$ cat config.mk
export PLATFORM = asap7
export DESIGN_NAME = cpu_run_sequencer
export DESIGN_NICKNAME = d
export VERILOG_FILES = /design/src/rtl/cpu_run_sequencer.sv
export SDC_FILE = /design/constraint.sdc
export NUM_CORES = 1
export LEC_CHECK = 0
export ABC_AREA = 1
export BUFFER_PORTS_ARGS = -buffer_cell BUFx2_ASAP7_75t_R
export CAP_MARGIN = 25
export CORE_ASPECT_RATIO = 0.75
export CORE_MARGIN = 1
export CORE_UTILIZATION = 44
export CORNER = TC
export CTS_CLUSTER_DIAMETER = 10
export DETAILED_ROUTE_END_ITERATION = 8
export GPL_TIMING_DRIVEN = 0
export PLACE_DENSITY = 0.78
export SLEW_MARGIN = 15
export SYNTH_ARGS = -nofsm -noshare
export SYNTH_HDL_FRONTEND = slang
export SYNTH_SLANG_ARGS = --single-unit
$ cat constraint.sdc
# times in ps, capacitances in fF
create_clock -name clk -period 395 [get_ports clk]
set_input_delay 59.25 -clock clk [delete_from_list [all_inputs] [get_ports clk]]
set_output_delay 59.25 -clock clk [all_outputs]
set_load 1 [all_outputs]
$ cat src/rtl/cpu_run_sequencer.sv
// Run controller for the CPU core: sequences core reset, runs it for a fixed
// window, folds ALU activity into a MISR and reports pass/fail at the end.
module cpu_run_sequencer #(
  parameter int          DATA_W        = 32,
  parameter int          STAT_W        = 5,
  parameter int          FAULT_W       = 8,
  parameter int          CNT_W         = 16,
  parameter int          RST_DELAY     = 2,
  parameter int          RST_CYCLES    = 2,
  parameter int          RUN_CYCLES    = 10,
  parameter logic [31:0] POLY          = 32'h04C11DB7,
  parameter bit          STOP_ON_FAULT = 1'b1
) (
  input  logic               clk,
  input  logic               rst,
  input  logic               start,
  input  logic [DATA_W-1:0]  alu_result,
  input  logic [STAT_W-1:0]  alu_status,
  input  logic [FAULT_W-1:0] seg_faults,
  input  logic [DATA_W-1:0]  expected_sig,
  output logic               cpu_rst,
  output logic               running,
  output logic               done,
  output logic               pass,
  output logic [FAULT_W-1:0] fault_vec,
  output logic [DATA_W-1:0]  signature,
  output logic [CNT_W-1:0]   cycle_count
);

  localparam logic [2:0] S_IDLE = 3'd0;
  localparam logic [2:0] S_PRE  = 3'd1;
  localparam logic [2:0] S_HOLD = 3'd2;
  localparam logic [2:0] S_RUN  = 3'd3;
  localparam logic [2:0] S_DONE = 3'd4;

  localparam logic [DATA_W-1:0] POLY_W  = DATA_W'(POLY);
  localparam logic [31:0]       PRE_LD  = 32'(RST_DELAY - 1);
  localparam logic [31:0]       HOLD_LD = 32'(RST_CYCLES - 1);
  localparam logic [31:0]       RUN_LD  = 32'(RUN_CYCLES - 1);

  logic [2:0]         state;
  logic [31:0]        cnt;
  logic [DATA_W-1:0]  sig_next;
  logic [FAULT_W-1:0] fv_next;
  logic               fault_stop;
  logic               run_last;

  assign sig_next = {signature[DATA_W-2:0], 1'b0}
                  ^ (signature[DATA_W-1] ? POLY_W : '0)
                  ^ alu_result
                  ^ DATA_W'(alu_status);
  assign fv_next    = fault_vec | seg_faults;
  assign fault_stop = STOP_ON_FAULT && (|seg_faults);
  assign run_last   = (cnt == 32'd0) || fault_stop;

  // cpu_rst follows rst combinationally so the core is held the whole time
  assign cpu_rst = rst | (state == S_HOLD);
  assign running = (state == S_RUN);

  always_ff @(posedge clk) begin
    if (rst) begin
      state       <= S_IDLE;
      cnt         <= '0;
      signature   <= '0;
      fault_vec   <= '0;
      cycle_count <= '0;
      done        <= 1'b0;
      pass        <= 1'b0;
    end else begin
      unique case (state)
        S_IDLE, S_DONE: begin
          if (start) begin
            signature   <= '0;
            fault_vec   <= '0;
            cycle_count <= '0;
            done        <= 1'b0;
            pass        <= 1'b0;
            if (RST_DELAY == 0) begin
              state <= S_HOLD;
              cnt   <= HOLD_LD;
            end else begin
              state <= S_PRE;
              cnt   <= PRE_LD;
            end
          end
        end
        S_PRE: begin
          if (cnt == 32'd0) begin
            state <= S_HOLD;
            cnt   <= HOLD_LD;
          end else begin
            cnt <= cnt - 32'd1;
          end
        end
        S_HOLD: begin
          if (cnt == 32'd0) begin
            state <= S_RUN;
            cnt   <= RUN_LD;
          end else begin
            cnt <= cnt - 32'd1;
          end
        end
        S_RUN: begin
          signature <= sig_next;
          fault_vec <= fv_next;
          if (~&cycle_count)
            cycle_count <= cycle_count + CNT_W'(1);
          if (run_last) begin
            state <= S_DONE;
            done  <= 1'b1;
            pass  <= (fv_next == '0) && (sig_next == expected_sig);
          end else begin
            cnt <= cnt - 32'd1;
          end
        end
        default: state <= S_IDLE;
      endcase
    end
  end

endmodule

==> flow_summary.ini, run 1 <==
[outcome]
outcome = finished clean

[critical_path]
cp-start-kind = flip-flop
crit_type = reg -> reg
slowest_stage = DFFHQNx1
r2r_cells = 12
endpoint_kind = flip-flop
cp.arrival_ps = 435
path_cells = AND2x4, NAND2x2, NOR2x2, NAND2x2, NOR2x2, AND2x4, AOI21x1, NOR2x2, NOR2x2, BUFx6f, OAI21x1, AOI21x1
crit_fanout = 10
worstPathRequired_ps = 449
rr_endpoint = cnt[31]
startpoint = cnt[0]
regToRegStartpoint = cnt[0]
crit_path_max_incr_delay_ps = 70
crit_path_frequent_cell = NOR2x2
r2r_slack_ps = 14

[floorplan]
initial_core_util_pct = 44.58
num_io_pins = 140
die_area_um2 = 282.5
fp.dieH_um = 14.81
row_count = 47
chipWidth_um = 19.08
coreArea_um2 = 215.9

[synth]
syn_nets = 886
synth_comb_area_leader = simple AND/OR/NAND/NOR gates
synthXorXnorAreaFrac_pct = 14.67
synthCells = 806
yosys-top-cells-area = DFFHQNx1 28%, XOR2x2 13%, NOR2x1 8.1%
ys_types = 32
synth_area_leader_cell = DFFHQNx1
synth-compound-area-share_pct = 20.27
syn_area_um2 = 96.23
yosys_warnings = 1
yosys.area_share.simple_pct = 27.39
synth.avg_cell_area_um2 = 0.1194
synth_seq_cells = 93
yosysTopAreaCellShare_pct = 28.18
synth-adder-area-share_pct = 0
yosysSeqAreaShare_pct = 28.18

[placed_design]
placedCellCount = 1038
portBuffers = 138
hpwl_mm = 1.684
place.gp.congestion = 0.5777

[final_layout]
most-common-layout-cells = 162 x BUFx2, 128 x INVx1, 93 x DFFHQNx1
stdcell_count = 1055
final_nets = 1036
utilization_pct = 51.63
antenna_cells = 0
syn_to_final_growth_pct = 15.82
layout_commonest_cell = BUFx2
final_layout_size_suffix_gt1_share_pct = 37.67

[routing]
num_vias = 7135
finalWirelength_mm = 2.109
routedWlPerCell_um = 1.999
remaining_drc_errors = 0
drtAntennaViolNets = 0
drt_first_pass_iters = 4
viasPerCell = 6.763
drt-initial-drc-count = 96

[global_routing]
grt_pass1_wl_mm = 3.246
grt_util_all_layers_pct = 9.109
grt_pass1_vias = 6580
grt-ovfl-total = 0
grt_max_degree = 19

[sta]
setup_tns_ps = 0
setup_viol = 0
slew_headroom_pct = 69.72
fmax_mhz = 2627
min_period_ps = 380.7
period_share_pct = 96.39
hold_viol = 0
grt_setup_unrepaired = yes
tightest_slew_ps = 96.91
drv_slew = 0
skew_ps = 6.372

[cts]
htree_levels = 3
cts_buffer_depth = 2
clk_pin_slew_worst_paths_ps = 28
cts_root_buf = BUFx4
clkLatencyLatePin_ps = 69
cts-buffers-inserted = 9
hold_buffers = 0
cts_tree = built
clkSinkCount = 93

[power_and_ir_drop]
pwr_density_cell_mw_per_mm2 = 12270
p_leak_nw = 97.75
vdd_drop_max_v = 0.004191
total_power_mw = 1.368

[worst_hold_path]
holdPathEnd = state[0]
hold_depth = 3
hold_class = in -> reg
min_from = rst

[run]
drv_cap = 0
## worst max path at each step
stage	endpoint	slack, ps	depth (start not counted)
global placement	cnt[12]	14	12
detailed placement	cnt[8]	11	12
CTS	cycle_count[4]	6	10
finish	cnt[31]	14	12
global route	cnt[31]	-2	12
floorplan	cnt[8]	43	12
## cell type report
cell class              count  area [µm²]
repair buffers            140       10.24
fillers                  1170       104.4
flip-flops and latches     93       27.12
well taps                  94       2.741
clock inverters             5      0.9769
clock buffers              11       1.327
inverters                 132       5.890
multi-input cells         546       59.98
plain buffers              34       3.178
## cell families (layout without fill, tap and decap cells)
family / Yosys count / count (layout)
DFF: 93 / 93
buffers and inverters: 167 / 322
and+or+nand+nor: 283 / 283
AOI/OAI and AO/OA: 175 / 175
xor gates and xnor gates: 88 / 88
## registers in the layout, indices dropped and copies added, names as in the netlist
register	cells
cnt	32
signature	32
cycle_count	16
fault_vec	8
state	3
done	1
pass	1
## power breakdown
group / total [mW] / switching (mW) / internal [mW]
combinational: 0.792 / 0.441 / 0.351
sequential: 0.395 / 0.0400 / 0.355
clock: 0.181 / 0.109 / 0.0715
total: 1.37 / 0.590 / 0.778
## stage by stage
step	hold slack [ps]	setup slack (ps)	cell area [µm²]
CTS	14.57	5.998	111.3
global route	14.17	-1.587	111.5
global placement	66.99	13.61	109.0
detailed placement	67.40	10.72	109.0
floorplan	63.64	43.11	96.23
finish	17.74	14.27	111.5
## cell usage after synthesis
master / n
OA21x2: 14
AND3x1: 21
AO21x1: 37
AO32x1: 19
AOI22x1: 3
BUFx3: 1
AND2x4: 2
NOR3x1: 4
BUFx6f: 6
OR3x1: 3
OAI22x1: 10
XOR2x2: 75
BUFx4: 2
AOI21x1: 58
NAND3x1: 8
NAND2x2: 2
NAND2x1: 79
BUFx12f: 1
INVx1: 128
AND2x2: 51
INVx2: 3
NOR2x1: 89
INVx5: 1
AND4x1: 9
DFFHQNx1: 93
AND3x2: 1
OR2x2: 5
OR4x1: 4
BUFx2: 25
OAI21x1: 34
XNOR2x2: 13
NOR2x2: 5
## per-layer routing
layer	routed length, µm	track usage, %
M7	0	0
M5	74	1.879
M3	934	17.21
M2	876	21.99
M4	224	3.136
M6	0	0
## worst max-delay path: cells and delay by family (launching register included)
kind	cells	cell delay (ps)
and+or+nand+nor	8	203
DFF	1	70
AOI/OAI and AO/OA	3	54
buffers and inverters	1	35
## what timing repair did
item | in CTS | in global routing
resized for setup | 0 | 1
hold endpoints to repair | 0 | 0
setup buffers | 0 | 2
pin swaps | 0 | 1
endpoints found under the setup margin | 1 | 40
No activity file was read; power rests on OpenSTA's default activity.
==> run 2: changes to the inputs <==
Settings changed: ABC_AREA 1 to unset, PLACE_DENSITY 0.78 to 0.79.
==> flow_summary.ini, run 2 <==
[outcome]
outcome = finished clean

[sta]
grt_setup_unrepaired = no
skew_ps = 4.873
drv_slew = 0
setup_tns_ps = 0
fmax_mhz = 2704
hold_viol = 0
period_share_pct = 93.64
slew_headroom_pct = 76.72
tightest_slew_ps = 74.49
hold_ws_ps = 28.48
setup_viol = 0
min_period_ps = 369.9

[routing]
viasPerCell = 7.188
drt-initial-drc-count = 86
drt_first_pass_iters = 4
routedWlPerCell_um = 2.122
finalWirelength_mm = 1.872
remaining_drc_errors = 0
drtAntennaViolNets = 0
num_vias = 6340

[critical_path]
endpoint_kind = output pin
crit_type = reg -> out
r2r_cells = 8
crit_fanout = 10
cp-start-kind = flip-flop
cp.arrival_ps = 311
rr_endpoint = cnt[1]
r2r_slack_ps = 26
regToRegStartpoint = cnt[13]
worstPathRequired_ps = 336

[cts]
clkLatencyLatePin_ps = 66
clkSinkCount = 93
cts_setup_buffers = 0
htree_levels = 3
cts_resized = 0
cts-buffers-inserted = 9
hold_buffers = 0
cts_tree = built
cts_root_buf = BUFx4
cts_buffer_depth = 2
clk_pin_slew_worst_paths_ps = 29

[synth]
ys_async_sr_fraction_pct = 0
synthCells = 641
yosysTopAreaCellShare_pct = 32.83
synth_area_leader_cell = DFFHQNx1
synth.avg_cell_area_um2 = 0.1289
yosys-top-cells-area = DFFHQNx1 33%, XNOR2x2 9.7%, AND2x2 5.2%
synth.most_common_cell = DFFHQNx1
synth_common_cells = 93 x DFFHQNx1, 80 x INVx1, 50 x XNOR2x2, 49 x AND2x2, 36 x AO21x1
syn_nets = 721
yosysSeqAreaShare_pct = 32.83
yosys_warnings = 1
syn_area_um2 = 82.61
ys_types = 38
synth_flop_cell = DFFHQNx1
synth_seq_cells = 93

[global_routing]
grt_pass1_vias = 5864
grt_util_all_layers_pct = 9.136
grt-ovfl-total = 0
grt_pass1_wl_mm = 2.929
grt_max_degree = 16

[worst_hold_path]
hold_class = in -> reg
holdPathEnd = fault_vec[4]
min_from = seg_faults[4]
hold_depth = 3

[final_layout]
final_nets = 871
antenna_cells = 0
utilization_pct = 52.99
layout_commonest_cell = BUFx2
reg_top3 = cnt (32), signature (32), cycle_count (16)
final_layout_size_suffix_gt1_share_pct = 47.36
most-common-layout-cells = 166 x BUFx2, 93 x DFFHQNx1, 80 x INVx1
syn_to_final_growth_pct = 17.42
stdcell_area_um2 = 97.00

[floorplan]
num_io_pins = 140
die_area_um2 = 247.1
fp.dieH_um = 13.87
row_count = 43
initial_core_util_pct = 45.13
coreArea_um2 = 183.1
chipWidth_um = 17.82

[placed_design]
dpl_cell_area_um2 = 95.25
hpwl_mm = 1.480
portBuffers = 139
place.gp.congestion = 0.5825

[power_and_ir_drop]
p_leak_nw = 89.03
total_power_mw = 1.303
vdd_drop_max_v = 0.005482
pwr_density_cell_mw_per_mm2 = 13440
p_sw_share_pct = 41.02
p_switching_mw = 0.5347
intPower_mw = 0.7686
sequentialPowerShare_pct = 31.4
p_comb_share_pct = 55.6
pwr-share-clk_pct = 13.0

[run]
drv_cap = 0
run 2: cell count changes after synthesis, moves of 19 or more:
cell     before  now
NOR2x1       89   30
XOR2x2       75   25
OAI22x1      10   29
AOI21x1      58   17
INVx1       128   80
XNOR2x2      13   50
NAND2x1      79   16
run 2: through the flow:
| step | worst slack, ps | std cells |
|---|---|---|
| 6_report | 25.12 | 882 |
| 5_1_grt | 15.11 | 882 |
| 4_1_cts | 29.56 | 882 |
| 3_5_place_dp | 33.30 | 866 |
| 3_3_place_gp | 32.98 | 866 |
| 2_1_floorplan | 52.54 | 641 |
run 2: worst max-delay path by stage:
stage / start / end / slack, ps / cells after the start
after CTS: state[2] / running / 30 / 5
after global routing: cnt[0] / cnt[14] / 15 / 8
after floorplan: cycle_count[1] / cycle_count[4] / 53 / 8
after global placement: seg_faults[0] / cnt[28] / 33 / 8
final: state[2] / running / 25 / 5
after detailed placement: cnt[13] / cnt[14] / 33 / 8
run 2: per-layer routing:
layer  share of wire [%]  global-route usage, %  wire (µm)
M7                     0                      0          0
M6                 0.053                0.07519          1
M5                   4.6                  3.045         87
M4                    12                  3.555        222
M3                    42                  15.73        791
M2                    41                  22.66        770
run 2: critical path, stage by stage, from the launching register on:
cell      delay (ps)
DFFHQNx1          80
INVx1             15
OR3x1             42
INVx2             32
BUFx2             43
BUFx2             28
run 2: power groups by stage:
stage | sequential (mW) | combinational, mW | clock, mW
after floorplan | 0.415 | 0.624 | 0
after global placement | 0.422 | 0.716 | 0
after detailed placement | 0.421 | 0.720 | 0
after CTS | 0.409 | 0.722 | 0.170
after global routing | 0.413 | 0.758 | 0.178
final | 0.409 | 0.725 | 0.169
run 2: logic make-up after synthesis:
family / after synthesis / share of synthesized area, %
compound gates: 164 / 23.40
xor+xnor: 75 / 14.56
buf+inv: 114 / 7.501
flops: 93 / 32.83
simple gates: 195 / 21.71
run 2: final cells by class:
type,count,area [µm²]
fillers,934,86.07
clock buffers,12,1.400
clock inverters,4,0.3499
well taps,86,2.508
plain buffers,32,2.581
multi-input cells,434,49.30
flip-flops and latches,93,27.12
repair buffers,139,10.13
inverters,82,3.616
==> run 3: changes to the inputs <==
Settings changed: CTS_BUF_LIST set to BUFx4_ASAP7_75t_R BUFx8_ASAP7_75t_R BUFx16f_ASAP7_75t_R.
==> flow_summary.ini, run 3 (same netlist as run 2, synthesis figures left out) <==
[critical_path]
cp-start-kind = flip-flop
endpoint_kind = output pin
worstPathRequired_ps = 336
rr_endpoint = cycle_count[5]
cp.arrival_ps = 309
r2r_slack_ps = 28
crit_path_max_incr_delay_ps = 80
crit_fanout = 10
path_cells = INVx1, OR3x1, INVx2, BUFx2, BUFx2
slowest_stage = DFFHQNx1
r2r_cells = 10
crit_path_frequent_cell = BUFx2
crit_type = reg -> out
regToRegStartpoint = state[2]

[global_routing]
grt-ovfl-total = 0
grt_pass1_vias = 5878
grt_max_degree = 16
grt_pass1_wl_mm = 2.931
grt_util_all_layers_pct = 9.147

[sta]
period_share_pct = 93.14
fin_ws_ps = 27.08
drv_slew = 0
tightest_slew_ps = 74.48
hold_viol = 0
slew_headroom_pct = 76.73
skew_ps = 4.599
min_period_ps = 367.9
grt_setup_unrepaired = no
setup_viol = 0
fmax_mhz = 2718
setup_tns_ps = 0
hold_ws_ps = 28.93

[outcome]
outcome = finished clean

[routing]
remaining_drc_errors = 0
drt-initial-drc-count = 86
viasPerCell = 7.203
drtAntennaViolNets = 0
finalWirelength_mm = 1.873
routedWlPerCell_um = 2.124
num_vias = 6353
drt_first_pass_iters = 3

[cts]
htree_levels = 3
hold_buffers = 0
clkLatencyLatePin_ps = 66
cts_tree = built
cts_setup_buffers = 0
clk_pin_slew_worst_paths_ps = 28
cts_root_buf = BUFx4
clkSinkCount = 93
cts_resized = 0
cts_buffer_depth = 2
cts-buffers-inserted = 9

[floorplan]
num_io_pins = 140
chipWidth_um = 17.82
row_count = 43
fp.dieH_um = 13.87
initial_core_util_pct = 45.13
coreArea_um2 = 183.1
die_area_um2 = 247.1

[final_layout]
layout_commonest_cell = BUFx2
fillCellCount = 934
final_layout_size_suffix_gt1_share_pct = 47.36
stdcell_count = 882
final_nets = 871
most-common-layout-cells = 165 x BUFx2, 93 x DFFHQNx1, 80 x INVx1
reg_top3 = cnt (32), signature (32), cycle_count (16)
syn_to_final_growth_pct = 17.10
antenna_cells = 0

[worst_hold_path]
min_from = seg_faults[4]
holdPathEnd = fault_vec[4]
hold_depth = 3
hold_class = in -> reg

[placed_design]
place.gp.congestion = 0.5825
placedCellCount = 866
hpwl_mm = 1.480
place_ws_ps = 33.30
portBuffers = 139

[power_and_ir_drop]
p_leak_nw = 88.57
vdd_drop_max_v = 0.005189
pwr_density_cell_mw_per_mm2 = 13280
total_power_mw = 1.285

[run]
drv_cap = 0
-- run 3: final cells by class --
class	count	area, µm²	share of cell area [%]
multi-input combinational	434	49.30	50.96
inverter	82	3.616	3.738
buffer	32	2.581	2.668
tap	86	2.508	2.592
clock buffer	10	1.021	1.055
clock inverter	6	0.4666	0.4823
sequential	93	27.12	28.03
timing repair buffer	139	10.13	10.47
-- run 3: report_power, final --
part           total [mW]  leakage, nW  internal [mW]  switching [mW]
sequential          0.409         20.5          0.358          0.0512
clock               0.151         1.71         0.0523          0.0986
combinational       0.724         66.4          0.340           0.384
-- run 3: how the worst max path moves through the flow --
stage,from,endpoint,cells after the start
finish,state[2],running,5
floorplan,cycle_count[1],cycle_count[4],8
CTS,state[2],running,5
global route,cnt[0],cnt[14],8
detailed placement,cnt[13],cnt[14],8
global placement,seg_faults[0],cnt[28],8
-- run 3: layer usage --
layer	wire (µm)	vias up	global-route usage, %	part of all wire, %
M1	-	2478	-	-
M2	773	3343	22.75	41
M3	789	417	15.77	42
M4	218	111	3.429	12
M5	89	4	3.095	4.8
M6	2	0	0.07519	0.11
M7	0	-	0	0
-- run 3: through the flow --
stage / area (µm²) / util (%)
finish: 96.74 / 52.84
global route: 96.74 / 52.84
CTS: 96.74 / 52.84
detailed placement: 95.25 / 52.03
global placement: 95.25 / 52.03
floorplan: 82.61 / -
-- run 3: critical path, delay by kind of cell, from the launching register on --
kind	cells	cell delay, ps
buf+inv	4	118
flops	1	80
simple gates	1	42
